--- src/rtl/keypad_pkg.sv ---
// Shared types and helpers for the 4x4 keypad scanner.
// Optional auto-repeat is enabled by defining KEYPAD_REPEAT_EN.
package keypad_pkg;

    localparam int KP_ROWS = 4;
    localparam int KP_COLS = 4;

    typedef logic [3:0] key_code_t;

    typedef enum logic [1:0] {
        KP_IDLE    = 2'd0,
        KP_PRESSED = 2'd1,
        KP_LOCKED  = 2'd2
    } kp_state_e;

    function automatic logic one_hot16(input logic [15:0] v);
        return (v != 16'd0) && ((v & (v - 16'd1)) == 16'd0);
    endfunction

    function automatic key_code_t low_index(input logic [15:0] v);
        key_code_t idx;
        idx = '0;
        for (int i = 15; i >= 0; i--) begin
            if (v[i]) idx = key_code_t'(i);
        end
        return idx;
    endfunction

endpackage

--- src/rtl/keypad_scan_if.sv ---
// Keypad matrix pins plus the debounced key outputs consumed by control logic.
// Outputs are level/pulse signals; key_valid is a single-cycle strobe with no ready.
interface keypad_scan_if;
    import keypad_pkg::*;

    logic [3:0]  col;
    logic [3:0]  row;
    logic [15:0] key_map;
    key_code_t   key_code;
    logic        key_valid;
    logic        key_held;
    logic [1:0]  state;

    modport master (output col, input row, key_map, key_code, key_valid, key_held, state);
    modport slave  (input col, output row, key_map, key_code, key_valid, key_held, state);
endinterface

--- src/rtl/keypad_debounce.sv ---
// Full-scan snapshot debouncer: key_map follows the snapshot only after it has
// been identical for DEBOUNCE_SCANS consecutive scans.
module keypad_debounce #(
    parameter int DEBOUNCE_SCANS = 4
) (
    input  logic        clk,
    input  logic        rst,
    input  logic [15:0] snapshot,
    input  logic        eos,
    output logic [15:0] key_map
);
    localparam int CW = $clog2(DEBOUNCE_SCANS + 1);

    logic [CW-1:0] stable_cnt;
    logic [15:0]   prev;

    always_ff @(posedge clk or posedge rst) begin
        if (rst) begin
            stable_cnt <= '0;
            prev       <= '0;
            key_map    <= '0;
        end else begin
            if (eos) begin
                if (snapshot == prev) begin
                    if (stable_cnt != CW'(DEBOUNCE_SCANS)) stable_cnt <= stable_cnt + 1'b1;
                end else begin
                    stable_cnt <= CW'(1);
                    prev       <= snapshot;
                end
            end
            // prev is frozen while the count is saturated, so this is a clean copy.
            if (stable_cnt == CW'(DEBOUNCE_SCANS)) key_map <= prev;
        end
    end
endmodule

--- src/rtl/keypad_scan.sv ---
// 4x4 keypad row scanner with column synchronizer, debounce and press-event FSM.
// Define KEYPAD_REPEAT_EN to add auto-repeat of a held single key.
module keypad_scan
    import keypad_pkg::*;
#(
    parameter int SETTLE_CYCLES  = 2,
    parameter int DEBOUNCE_SCANS = 4,
    parameter int REPEAT_DELAY   = 40,
    parameter int REPEAT_PERIOD  = 10
) (
    input  logic clk_4000,
    input  logic rst,
    keypad_scan_if.slave kp
);
    localparam int PW = $clog2(SETTLE_CYCLES + 1);
    localparam logic [1:0] ST_IDLE    = KP_IDLE;
    localparam logic [1:0] ST_PRESSED = KP_PRESSED;
    localparam logic [1:0] ST_LOCKED  = KP_LOCKED;

    if (SETTLE_CYCLES < 2) begin : g_bad_settle
        $error("SETTLE_CYCLES must be >= 2");
    end
    if (DEBOUNCE_SCANS < 2) begin : g_bad_debounce
        $error("DEBOUNCE_SCANS must be >= 2");
    end
    if (REPEAT_DELAY < 1 || REPEAT_PERIOD < 1) begin : g_bad_repeat
        $error("REPEAT_DELAY and REPEAT_PERIOD must be >= 1");
    end

    logic [KP_COLS-1:0] col_s1, col_s2, pressed;
    logic [PW-1:0]      phase;
    logic [1:0]         r;
    logic               last_phase, eos;
    logic [11:0]        snap;
    logic [15:0]        snap_full, key_map, key_mask;
    logic [1:0]         state;
    key_code_t          key_code;
    logic               key_valid, key_held, same_key, rep_fire;

    always_ff @(posedge clk_4000 or posedge rst) begin
        if (rst) begin
            col_s1 <= 4'b1111;
            col_s2 <= 4'b1111;
        end else begin
            col_s1 <= kp.col;
            col_s2 <= col_s1;
        end
    end

    assign pressed    = ~col_s2;
    assign last_phase = (phase == PW'(SETTLE_CYCLES));
    assign eos        = last_phase && (r == 2'(KP_ROWS - 1));
    // The last row goes straight into the snapshot so the debouncer sees it this cycle.
    assign snap_full  = {pressed, snap};

    always_ff @(posedge clk_4000 or posedge rst) begin
        if (rst) begin
            phase <= '0;
            r     <= '0;
            snap  <= '0;
        end else if (last_phase) begin
            phase <= '0;
            r     <= r + 2'd1;
            case (r)
                2'd0:    snap[3:0]  <= pressed;
                2'd1:    snap[7:4]  <= pressed;
                2'd2:    snap[11:8] <= pressed;
                default: ;
            endcase
        end else begin
            phase <= phase + 1'b1;
        end
    end

    keypad_debounce #(.DEBOUNCE_SCANS(DEBOUNCE_SCANS)) u_debounce (
        .clk      (clk_4000),
        .rst      (rst),
        .snapshot (snap_full),
        .eos      (eos),
        .key_map  (key_map)
    );

    assign key_mask = 16'd1 << key_code;
    assign same_key = (key_map == key_mask);

`ifdef KEYPAD_REPEAT_EN
    logic [15:0] rep_cnt, rep_target;
    logic        rep_armed;

    assign rep_target = rep_armed ? 16'(REPEAT_PERIOD) : 16'(REPEAT_DELAY);
    assign rep_fire   = (state == ST_PRESSED) && same_key && eos &&
                        (rep_cnt + 16'd1 >= rep_target);

    always_ff @(posedge clk_4000 or posedge rst) begin
        if (rst) begin
            rep_cnt   <= '0;
            rep_armed <= 1'b0;
        end else if (state != ST_PRESSED || !same_key) begin
            rep_cnt   <= '0;
            rep_armed <= 1'b0;
        end else if (eos) begin
            if (rep_fire) begin
                rep_cnt   <= '0;
                rep_armed <= 1'b1;
            end else begin
                rep_cnt <= rep_cnt + 16'd1;
            end
        end
    end
`else
    assign rep_fire = 1'b0;
`endif

    always_ff @(posedge clk_4000 or posedge rst) begin
        if (rst) begin
            state     <= ST_IDLE;
            key_code  <= '0;
            key_valid <= 1'b0;
            key_held  <= 1'b0;
        end else begin
            key_valid <= 1'b0;
            case (state)
                ST_IDLE: begin
                    if (key_map != 16'd0) begin
                        if (one_hot16(key_map)) begin
                            state     <= ST_PRESSED;
                            key_code  <= low_index(key_map);
                            key_valid <= 1'b1;
                            key_held  <= 1'b1;
                        end else begin
                            state <= ST_LOCKED;
                        end
                    end
                end
                ST_PRESSED: begin
                    if (key_map == 16'd0) begin
                        state    <= ST_IDLE;
                        key_held <= 1'b0;
                    end else if (!same_key) begin
                        state    <= ST_LOCKED;
                        key_held <= 1'b0;
                    end else if (rep_fire) begin
                        key_valid <= 1'b1;
                    end
                end
                ST_LOCKED: begin
                    if (key_map == 16'd0) state <= ST_IDLE;
                end
                default: state <= ST_IDLE;
            endcase
        end
    end

    assign kp.row       = ~(4'b0001 << r);
    assign kp.key_map   = key_map;
    assign kp.key_code  = key_code;
    assign kp.key_valid = key_valid;
    assign kp.key_held  = key_held;
    assign kp.state     = state;
endmodule

--- src/flat_wrapper.sv ---
// flat-port wrapper written by rule: the top's interface ports become plain ports
module keypad_scan_flat import keypad_pkg::*;
#(
    parameter int SETTLE_CYCLES  = 2,
    parameter int DEBOUNCE_SCANS = 4,
    parameter int REPEAT_DELAY   = 40,
    parameter int REPEAT_PERIOD  = 10
)
  (clk_4000, rst, kp_col, kp_row, kp_key_map, kp_key_code, kp_key_valid, kp_key_held, kp_state);
  keypad_scan_if kp_i ();
  input  logic clk_4000;
  input  logic rst;
  input wire logic [$bits(kp_i.col)-1:0] kp_col;
  output wire logic [$bits(kp_i.row)-1:0] kp_row;
  output wire logic [$bits(kp_i.key_map)-1:0] kp_key_map;
  output wire logic [$bits(kp_i.key_code)-1:0] kp_key_code;
  output wire logic [$bits(kp_i.key_valid)-1:0] kp_key_valid;
  output wire logic [$bits(kp_i.key_held)-1:0] kp_key_held;
  output wire logic [$bits(kp_i.state)-1:0] kp_state;
  assign kp_i.col = kp_col;
  assign kp_row = kp_i.row;
  assign kp_key_map = kp_i.key_map;
  assign kp_key_code = kp_i.key_code;
  assign kp_key_valid = kp_i.key_valid;
  assign kp_key_held = kp_i.key_held;
  assign kp_state = kp_i.state;
  keypad_scan #(.SETTLE_CYCLES(SETTLE_CYCLES), .DEBOUNCE_SCANS(DEBOUNCE_SCANS), .REPEAT_DELAY(REPEAT_DELAY), .REPEAT_PERIOD(REPEAT_PERIOD)) u_core (.clk_4000(clk_4000), .rst(rst), .kp(kp_i));
endmodule
--- config.mk ---
export PLATFORM = asap7
export DESIGN_NAME = keypad_scan_flat
export DESIGN_NICKNAME = d
export VERILOG_FILES = /design/src/rtl/keypad_pkg.sv /design/src/rtl/keypad_scan_if.sv /design/src/rtl/keypad_debounce.sv /design/src/rtl/keypad_scan.sv /design/src/flat_wrapper.sv
export SDC_FILE = /design/constraint.sdc
export NUM_CORES = 1
export LEC_CHECK = 0
export BUFFER_PORTS_ARGS = -buffer_cell BUFx2_ASAP7_75t_R
export CORE_UTILIZATION = 45
export CORNER = TC
export CTS_CLUSTER_DIAMETER = 5
export DETAILED_ROUTE_END_ITERATION = 16
export GPL_TIMING_DRIVEN = 0
export PLACE_DENSITY = 0.67
export SLEW_MARGIN = 20
export SYNTH_ARGS = -nofsm -noshare
export SYNTH_HDL_FRONTEND = slang
export SYNTH_HIERARCHICAL = 1
export SYNTH_MINIMUM_KEEP_SIZE = 0
export SYNTH_SLANG_ARGS = --single-unit
--- constraint.sdc ---
# times in ps, capacitances in fF
create_clock -name clk_4000 -period 300 [get_ports clk_4000]
set_input_delay 60 -clock clk_4000 [delete_from_list [all_inputs] [get_ports clk_4000]]
set_output_delay 60 -clock clk_4000 [all_outputs]
set_load 0.5 [all_outputs]
==> reports/qor.yml, run 1 <==
row_count: 42
first_global_vias: 3901
netlist.area_leader.share_pct: 41.7
gp_routability_congestion: 0.521
place_area_um2: 69.2
port_buffers: 33
cp-start-kind: "flip-flop"
violations: "setup timing"
netlist_instances: 425
dieArea_um2: 186
worstPathCellList: "INVx2 > OR4x1 > OR3x1 > XOR2x2 > AND5x2 > BUFx6f > NOR2x1 > AO21x2"
syn2layout_area_growth_pct: 26.8
fin_cells: 680
seqPwrFrac_pct: 43.6
clockRootBuffer: "BUFx4"
yosysTopAreaCell: "DFFASRHQNx1"
die_h_um: 13.6
synth-compound-area-share_pct: 23.9
synth_fa_ha_area_share_pct: 0
placed_cells: 608
ff2ff_path_depth: 8
initial_core_util_pct: 46.5
drt_wl_total_mm: 1.22
busiest_layer: "M3"
postRouteAntennaNets: 0
cellPowerDensity_nw_per_um2: 5780
status: "finished with violations"
yosysMostFrequentCell: "DFFASRHQNx1"
timing.rr.start: "u_core/u_debounce/key_map[4]$_DFFE_PP0P_"
diodes: 0
critical_path_class: "flip-flop to flip-flop"
clockPowerShare_pct: 47.2
r2r-end: "u_core/kp.key_code[1]$_DFFE_PP0P_"
yosys_warnings: 34
cts_made_buffers: 9
dr_wl_m3_um: 679
fin_ws_ps: -5.04
hold_viol_final: 0
synth_cell_types: 39
yosysSeqAreaShare_pct: 41.7
clock_latency_ps: 64
tritoncts: "built"
m2_length_um: 427
m4_usage_pct: 2.56
core_um2: 131
num_vias: 4418
wl_per_cell_um: 1.80
grt_max_degree: 36
pin_count: 34
min_path_type: "primary input to async pin"
dieWidth_um: 13.6
dp_hpwl_um: 874
syn_area_um2: 60.9
rsz0062_at_grt: "yes"
period_share_pct: 102
detail_route.first_pass.iterations: 3
timing.final.crit_period_ps: 305
peakVddDrop_mv: 2.68
max_stage_delay_ps: 60
synthXorXnorAreaFrac_pct: 5.12
arrival_ps: 363
clock_sinks: 67
timing.hold.ws_ps: 8.25
tightest_slew_ps: 151
cts.htree.levels: 3
drive_above_1_share_pct: 41.6
avgSynthCellArea_um2: 0.143
grt_overflow_total: 0
p_comb_share_pct: 9.2
power_switching_mw: 0.125
clk_pin_slew_ps: 22
m2_usage_pct: 16.8
netlist_top_cells_area: "DFFASRHQNx1, OA21x2, AOI211x1"
slew_viol_final: 0
cp.required_ps: 358
synth_comb_area_leader: "compound AO/OA/AOI/OAI gates"
initialDrtViolationCount: 66
netSwitchingFraction_pct: 28.0
yosys.area_share.simple_pct: 18.9
stdcell_area_um2: 77.2
nets: 597
drc: 0
rrSetupSlack_ps: -5
use_m3_pct: 18.1
async_reset_ff_share_pct: 100
synth_top_cells_by_count: "DFFASRHQNx1, INVx1, NAND2x1"
critPathCaptureType: "flip-flop"
grt_use_total_pct: 8.22
setup_viol: 4
synthFlopType: "DFFASRHQNx1"
grt_pass1_wl_mm: 1.89
internal_power_mw: 0.321
max_freq_ghz: 3.28
wl_m4_um: 90
clk_path_buf_depth: 2
leakagePower_nw: 74.6
synth_seq_cells: 67
avgViaCountPerCell: 6.50
slew_headroom_pct: 52.8
cp_max_fo: 8
crit_slowest_cell: "DFFASRHQNx1"
cap_viol_max_count: 0
fin_setup_tns_ps: -12.8
fin_worst_skew_ps: 4.00
-- per-stage QoR --
step                worst slack, ps  utilization (%)  total power [mW]
finish                        -5.04             58.9             0.446
global route                  -11.9             58.9             0.460
CTS                           -11.4             56.1             0.443
detailed placement            -32.6             52.8             0.234
global placement              -31.9             52.5             0.232
floorplan                     -15.7                -             0.228
-- power groups by stage --
| stage | clock network, mW | logic, mW | registers [mW] |
|---|---|---|---|
| 2_1_floorplan | 0 | 0.0285 | 0.199 |
| 3_3_place_gp | 0 | 0.0321 | 0.200 |
| 3_5_place_dp | 0 | 0.0338 | 0.200 |
| 4_1_cts | 0.212 | 0.0370 | 0.195 |
| 5_1_grt | 0.222 | 0.0436 | 0.195 |
| 6_report | 0.210 | 0.0412 | 0.194 |
-- critical path, delay by kind of cell (launching register included) --
| family | cells | cell delay (ps) |
|---|---|---|
| and+or+nand+nor | 4 | 132 |
| DFF | 1 | 60 |
| buffers and inverters | 2 | 42 |
| xor gates and xnor gates | 1 | 38 |
| AOI/OAI and AO/OA | 1 | 26 |
-- cells in the final DEF (no fill, tap or decap), drive strengths merged, types with 15 or more instances in the layout --
master     Yosys  routed
NAND2         39      39
INV           63      65
TIEHI          2      67
AOI211        19      19
XOR2          17      17
AO21          21      21
BUF           29     133
DFFASRHQN     67      67
AOI21         21      21
NOR2          15      15
OA21          35      35
-- logic make-up after synthesis --
logic type      Yosys count
other cells               2
xor+xnor                 19
flops                    67
compound gates          122
buf+inv                  92
simple gates            123
-- flip-flops by register name, summed over array words and instances (netlist names) --
signal / count
u_core/phase: 2
u_core/col_s2: 4
u_core/kp.key_held: 1
u_core/u_debounce/key_map: 16
u_core/kp.key_valid: 1
u_core/kp.key_code: 4
u_core/snap: 12
u_core/u_debounce/prev: 16
u_core/r: 2
u_core/u_debounce/stable_cnt: 3
u_core/kp.state: 2
u_core/col_s1: 4
-- timing repair --
action	in CTS	in global routing
hold buffers	4	0
resized for setup	25	18
gates cloned	1	0
endpoints found under the setup margin	16	16
setup buffers	22	37
hold endpoints to repair	4	0
pin swaps	4	11
-- layer usage --
layer | vias up | share of wire, %
M3 | 221 | 55
M1 | 1690 | -
M6 | 0 | 0
M7 | - | 0
M5 | 0 | 2.2
M4 | 27 | 7.4
M2 | 2480 | 35
-- how the worst max path moves through the flow --
stage	cells past startpoint	start	end	slack (ps)
5_1_grt	9	u_core/u_debounce/key_map[10]$_DFFE_PP0P_	u_core/kp.key_code[0]$_DFFE_PP0P_	-12
3_3_place_gp	9	u_core/u_debounce/key_map[3]$_DFFE_PP0P_	u_core/kp.key_code[0]$_DFFE_PP0P_	-32
2_1_floorplan	9	u_core/u_debounce/key_map[3]$_DFFE_PP0P_	u_core/kp.key_code[1]$_DFFE_PP0P_	-16
3_5_place_dp	9	u_core/u_debounce/key_map[5]$_DFFE_PP0P_	u_core/kp.key_code[0]$_DFFE_PP0P_	-33
4_1_cts	9	u_core/u_debounce/key_map[9]$_DFFE_PP0P_	u_core/kp.key_code[0]$_DFFE_PP0P_	-11
6_report	8	u_core/u_debounce/key_map[4]$_DFFE_PP0P_	u_core/kp.key_code[1]$_DFFE_PP0P_	-5
-- final cells by class --
type	instances	area (um^2)
Inverter	63	3.19
Buffer	22	2.95
Clock inverter	2	0.146
Multi-Input combinational cell	264	29.7
Tap cell	84	2.45
Tie cell	67	2.93
Sequential cell	67	25.4
Timing Repair Buffer	97	8.59
Clock buffer	14	1.81
Fill cell	696	53.8
(Power assumes the default switching activity.)
==> run 2: changes to the inputs <==
Settings changed: BUFFER_PORTS_ARGS -buffer_cell BUFx2_ASAP7_75t_R to -buffer_cell BUFx4_ASAP7_75t_R, CTS_BUF_LIST set to BUFx4_ASAP7_75t_R BUFx8_ASAP7_75t_R.
==> run 2 against run 1 <==
Against the previous run:
- the run still ends with setup timing unresolved
- flip-flop and latch count did not move
- total power down 6.9%
- clock power fell by 14%
- combinational power is 3% lower
- via count shrank 0.86%
- fmax increased by 0.32%
- final area shrank 0.19%
- worst hold slack improved by 12 ps
- non-clock buffer count down 2
- sequential share of layout area is 0.062 points higher
- critical endpoint is now u_core/kp.key_code[0]$_DFFE_PP0P_
==> reports/qor.yml, run 2 (synthesized netlist as in run 1, its figures left out) <==
status: "finished with violations"
violations: "setup timing"
internal_power_mw: 0.295  # -8.2%
syn2layout_area_growth_pct: 26.6
p_comb_share_pct: 9.6  # +0.4 points
drc: 0  # unchanged
clockRootBuffer: "BUFx4"
tritoncts: "built"
die_h_um: 13.6  # unchanged
drive_above_1_share_pct: 41.2  # -0.36 points
critPathCaptureType: "flip-flop"
clk_pin_slew_ps: 22  # about the same
tightest_slew_ps: 168  # +16.4 ps
grt_overflow_total: 0  # unchanged
cellPowerDensity_nw_per_um2: 5390  # -6.7%
rsz0062_at_grt: "yes"
wl_per_cell_um: 1.84  # +2.3%
clock_latency_ps: 63  # about the same
period_share_pct: 101  # -0.33 points
cp.required_ps: 357  # -2 ps
fin_worst_skew_ps: 4.29  # +0.282 ps
port_buffers: 33  # unchanged
cts.htree.levels: 3  # unchanged
use_m3_pct: 19.0  # +0.91 points
dp_hpwl_um: 879  # +0.56%
grt_max_degree: 36  # unchanged
drt_wl_total_mm: 1.25  # +2.0%
cp-start-kind: "flip-flop"
critical_path_class: "flip-flop to flip-flop"
fin_total_pwr_mw: 0.415  # -6.9%
clk_path_buf_depth: 2  # unchanged
m4_usage_pct: 1.90  # -0.66 points
detail_route.first_pass.iterations: 3  # unchanged
seqPwrFrac_pct: 46.8  # +3.2 points
leakagePower_nw: 75.1  # +0.69%
grt_use_total_pct: 8.32  # +0.10 points
m2_usage_pct: 16.5  # -0.30 points
nets: 596  # -0.17%
min_path_type: "primary input to flip-flop"
fin_setup_tns_ps: -14.9  # -2.07 ps
setup_viol: 5  # +1
dieWidth_um: 13.6  # unchanged
arrival_ps: 361  # -3 ps
peakVddDrop_mv: 2.22  # -17%
dieArea_um2: 186  # unchanged
core_um2: 131  # unchanged
pin_count: 34  # unchanged
diodes: 0  # unchanged
avgViaCountPerCell: 6.46  # -0.57%
grt_pass1_wl_mm: 1.92  # +1.7%
cts_made_buffers: 9  # unchanged
num_vias: 4380  # -0.86%
cap_viol_max_count: 0  # unchanged
slew_headroom_pct: 47.6  # -5.1 points
postRouteAntennaNets: 0  # unchanged
cp_max_fo: 6  # -2
reg_top3: "u_core/u_debounce/key_map: 16 flops, u_core/u_debounce/prev: 16 flops, u_core/snap: 12 flops"
timing.final.crit_period_ps: 304  # -0.988 ps
first_global_vias: 3954  # +1.4%
initialDrtViolationCount: 42  # -36%
fin_ws_ps: -4.05  # +0.988 ps
clock_sinks: 67  # unchanged
power_switching_mw: 0.121  # -3.4%
hold_viol_final: 0  # unchanged
layout_common_cells: "DFFASRHQNx1, TIEHIx1, BUFx3"
utilization_pct: 58.8  # -0.11 points
gp_routability_congestion: 0.525  # +0.86%
clockPowerShare_pct: 43.6  # -3.6 points
max_freq_ghz: 3.29  # +0.32%
busiest_layer: "M3"
slew_viol_final: 0  # unchanged
netSwitchingFraction_pct: 29.1  # +1.0 points
place_ws_ps: -32.2  # +0.380 ps
row_count: 42  # unchanged
initial_core_util_pct: 46.5  # unchanged
run 2: cell count changes in the layout (fill, tap and decap cells not counted), moves of 2 or more:
cell,change
BUFx6f,-7
BUFx10,-4
BUFx3,+5
BUFx8,+2
BUFx4,+35
BUFx2,-34
run 2: path summary, 6_finish.rpt:
check | from | to | slack (ps) | cells past startpoint
worst max-delay path | u_core/u_debounce/key_map[7]$_DFFE_PP0P_ | u_core/kp.key_code[0]$_DFFE_PP0P_ | -4 | 8
worst min-delay path | kp_col[2] | u_core/col_s1[2]$_DFF_PP1_ | 20 | 2
worst max register to register | u_core/u_debounce/key_map[7]$_DFFE_PP0P_ | u_core/kp.key_code[0]$_DFFE_PP0P_ | -4 | 8
worst min register to register | u_core/col_s1[0]$_DFF_PP1_ | u_core/col_s2[0]$_DFF_PP1_ | 47 | 1
max in group asynchronous | rst | u_core/col_s1[3]$_DFF_PP1_ | 178 | 2
min in group asynchronous | rst | u_core/kp.key_code[1]$_DFFE_PP0P_ | 34 | 2
run 2: repair_timing:
action                                 CTS  global route
endpoints found under the hold margin    0             4
setup buffers                           27            30
setup endpoints to repair               17            20
cloned                                   1             1
pin swaps                                4             6
gates resized for setup                 27            12
hold buffers                             0             4
run 2: final cells by class:
type | count | area, um^2
sequential | 67 | 25.4
clock inverter | 2 | 0.131
timing repair inverter | 1 | 0.0437
tie | 67 | 2.93
buffer | 22 | 2.83
fill | 672 | 54.0
multi-input combinational | 264 | 29.7
timing repair buffer | 95 | 8.88
clock buffer | 13 | 1.47
inverter | 63 | 3.18
tap | 84 | 2.45
run 2: through the flow:
stage / area (um^2) / instances / hold WS, ps
after CTS: 73.9 / 646 / 1.92
after global placement: 69.8 / 607 / 47.1
after detailed placement: 69.8 / 607 / 47.9
after global routing: 77.1 / 678 / 15.3
after floorplan: 64.0 / 490 / 46.6
final: 77.1 / 678 / 19.8
run 2: worst max-delay path, stage by stage (launching register included):
cell	delay [ps]
DFFASRHQNx1	62
INVx2	17
OR4x1	43
OR3x1	37
XOR2x2	38
AND5x2	40
BUFx6f	22
NOR2x1	10
AO21x2	26
run 2: per-layer routing:
layer  routed length, um  share of wire [%]
M2                   443                 35
M3                   692                 55
M4                    82                6.6
M5                    30                2.4
M6                     0                  0
M7                     0                  0
run 2: power by group through the flow:
| stage | clock network (mW) | logic [mW] | registers (mW) |
|---|---|---|---|
| 2_1_floorplan | 0 | 0.0285 | 0.199 |
| 3_3_place_gp | 0 | 0.0328 | 0.200 |
| 3_5_place_dp | 0 | 0.0332 | 0.200 |
| 4_1_cts | 0.182 | 0.0364 | 0.195 |
| 5_1_grt | 0.191 | 0.0423 | 0.195 |
| 6_report | 0.181 | 0.0399 | 0.194 |
==> run 3: changes to the inputs <==
Settings changed: BUFFER_PORTS_ARGS -buffer_cell BUFx4_ASAP7_75t_R to unset, DONT_BUFFER_PORTS set to 1, PLACE_DENSITY 0.67 to unset.
==> run 3 against run 2 <==
Against the previous run:
- final area fell by 5.1%
- the flow still finishes with violations (setup timing)
- sequential power barely moved
- largest power group unchanged
- combinational power fell by 4%
- cell count fell by 6.2%
- first-iteration DRC count rose by 43%
- total power fell by 0.44%
==> reports/qor.yml, run 3 (synthesized netlist as in run 1, its figures left out) <==
status: "finished with violations"
violations: "setup timing"
hold_viol_final: 0  # unchanged
initial_core_util_pct: 46.5  # unchanged
drc: 0  # unchanged
cts.htree.levels: 3  # unchanged
postRouteAntennaNets: 0  # unchanged
tritoncts: "built"
gp_routability_congestion: 0.527  # +0.29%
p_comb_share_pct: 9.3  # -0.3 points
clockRootBuffer: "BUFx4"
max_freq_ghz: 3.13  # -4.9%
drt_wl_total_mm: 1.27  # +1.5%
avgViaCountPerCell: 6.73  # +4.2%
cellPowerDensity_nw_per_um2: 5650  # +4.9%
timing.final.crit_period_ps: 320  # +15.8 ps
core_um2: 131  # unchanged
worstPathCellList: "INVx2 > BUFx6f > OR4x1 > OR3x1 > XOR2x2 > AND5x2 > BUFx6f > NOR2x2 > AO21x2"
fin_worst_skew_ps: 4.06  # -0.225 ps
critPathCaptureType: "flip-flop"
place_ws_ps: -34.4  # -2.28 ps
clock_sinks: 67  # unchanged
port_buffers: 0  # -100%
dp_hpwl_um: 908  # +3.2%
row_count: 42  # unchanged
grt_pass1_wl_mm: 1.97  # +2.4%
layout_common_cells: "DFFASRHQNx1, TIEHIx1, INVx1"
cp-start-kind: "flip-flop"
clockPowerShare_pct: 43.6  # about the same
cp.required_ps: 357  # about the same
arrival_ps: 376  # +16 ps
cpMostUsedCell: "BUFx6f"
wl_per_cell_um: 1.99  # +8.2%
diodes: 0  # unchanged
slew_viol_final: 0  # unchanged
grt_max_degree: 36  # unchanged
seqPwrFrac_pct: 47.1  # +0.3 points
max_stage_delay_ps: 61  # about the same
netSwitchingFraction_pct: 29.7  # +0.61 points
reg_top3: "u_core/u_debounce/key_map: 16 flops, u_core/u_debounce/prev: 16 flops, u_core/snap: 12 flops"
tightest_slew_ps: 159  # -8.74 ps
dieArea_um2: 186  # unchanged
grt_use_total_pct: 8.61  # +0.29 points
cp_max_fo: 5  # -1
cts_made_buffers: 9  # unchanged
peakVddDrop_mv: 2.31  # +4.2%
clock_latency_ps: 63  # about the same
rsz0062_at_grt: "yes"
drive_above_1_share_pct: 36.8  # -4.5 points
period_share_pct: 107  # +5.3 points
detail_route.first_pass.iterations: 3  # unchanged
num_vias: 4281  # -2.3%
first_global_vias: 3910  # -1.1%
setup_viol: 6  # +1
clk_path_buf_depth: 2  # unchanged
fin_ws_ps: -19.8  # -15.8 ps
leakagePower_nw: 66.6  # -11%
crit_slowest_cell: "DFFASRHQNx1"
fin_setup_tns_ps: -89.7  # -74.8 ps
grt_overflow_total: 0  # unchanged
dieWidth_um: 13.6  # unchanged
slew_headroom_pct: 50.4  # +2.7 points
syn2layout_area_growth_pct: 20.2
die_h_um: 13.6  # unchanged
initialDrtViolationCount: 60  # +43%
pin_count: 34  # unchanged
cap_viol_max_count: 0  # unchanged
min_path_type: "primary input to async pin"
clk_pin_slew_ps: 22  # about the same
internal_power_mw: 0.291  # -1.3%
fillCellCount: 716  # +6.5%
nets: 553  # -7.2%
power_switching_mw: 0.123  # +1.7%
critical_path_class: "flip-flop to flip-flop"
-- run 3: changes by cell type in the layout (fill, tap and decap cells not counted) --
cell / change
NOR2x2: +1
INVx1: +1
INVx2: +1
BUFx2: +6
BUFx4: -34
BUFx6f: +7
NOR2x1: -1
BUFx4f: -1
BUFx3: -22
-- run 3: timing repair --
action                                  4_1_cts  5_1_grt
endpoints found under the setup margin       17       17
resized for setup                            25        8
setup buffers                                16       22
cloned                                        2        0
endpoints found under the hold margin         4        0
hold buffers                                  8        0
pin swaps                                     7       11
-- run 3: final cells by class --
type	count	area, um^2	area share (%)
multi-input combinational	264	29.8	40.7
clock inverter	4	0.292	0.399
clock buffer	12	1.37	1.87
tie	67	2.93	4.01
sequential	67	25.4	34.7
inverter	63	3.12	4.26
tap	84	2.45	3.35
timing repair inverter	1	0.0437	0.0598
timing repair buffer	46	4.20	5.74
buffer	28	3.56	4.86
-- run 3: path summary, 6_finish.rpt --
kind,slack (ps),start,to,cells past startpoint
max,-20,u_core/u_debounce/key_map[6]$_DFFE_PP0P_,u_core/kp.key_code[1]$_DFFE_PP0P_,9
min,6,rst,u_core/u_debounce/key_map[10]$_DFFE_PP0P_,1
max reg2reg,-20,u_core/u_debounce/key_map[6]$_DFFE_PP0P_,u_core/kp.key_code[1]$_DFFE_PP0P_,9
min reg2reg,45,u_core/col_s1[0]$_DFF_PP1_,u_core/col_s2[0]$_DFF_PP1_,1
max in group asynchronous,212,rst,u_core/col_s2[3]$_DFF_PP1_,1
min in group clk_4000,12,kp_col[1],u_core/col_s1[1]$_DFF_PP1_,2
-- run 3: through the flow --
stage	power [mW]	hold WS, ps	instances	area (um^2)	util, %
floorplan	0.228	46.6	490	64.0	-
global placement	0.232	47.2	574	66.4	50.7
detailed placement	0.232	46.9	574	66.4	50.7
CTS	0.413	9.63	616	70.9	54.1
global route	0.428	6.56	636	73.2	55.8
finish	0.413	6.22	636	73.2	55.8
-- run 3: power by group through the flow --
stage               clock network [mW]  registers [mW]  logic (mW)
global placement                     0           0.200      0.0313
detailed placement                   0           0.200      0.0314
global route                     0.192           0.195      0.0410
floorplan                            0           0.199      0.0285
CTS                              0.184           0.195      0.0348
finish                           0.180           0.195      0.0384
-- run 3: critical path: cells and delay by family (launching register included) --
kind	cells	cell delay, ps
AOI/OAI and AO/OA	1	26
buffers and inverters	3	57
and+or+nand+nor	4	129
xor gates and xnor gates	1	38
DFF	1	61
-- run 3: metal layers --
metal | up-vias | track usage (%) | wire length, um
M1 | 1603 | - | -
M2 | 2449 | 17.5 | 463
M3 | 189 | 19.4 | 689
M4 | 40 | 2.14 | 76
M5 | 0 | 2.61 | 37
M6 | 0 | 0 | 0
M7 | - | 0 | 0
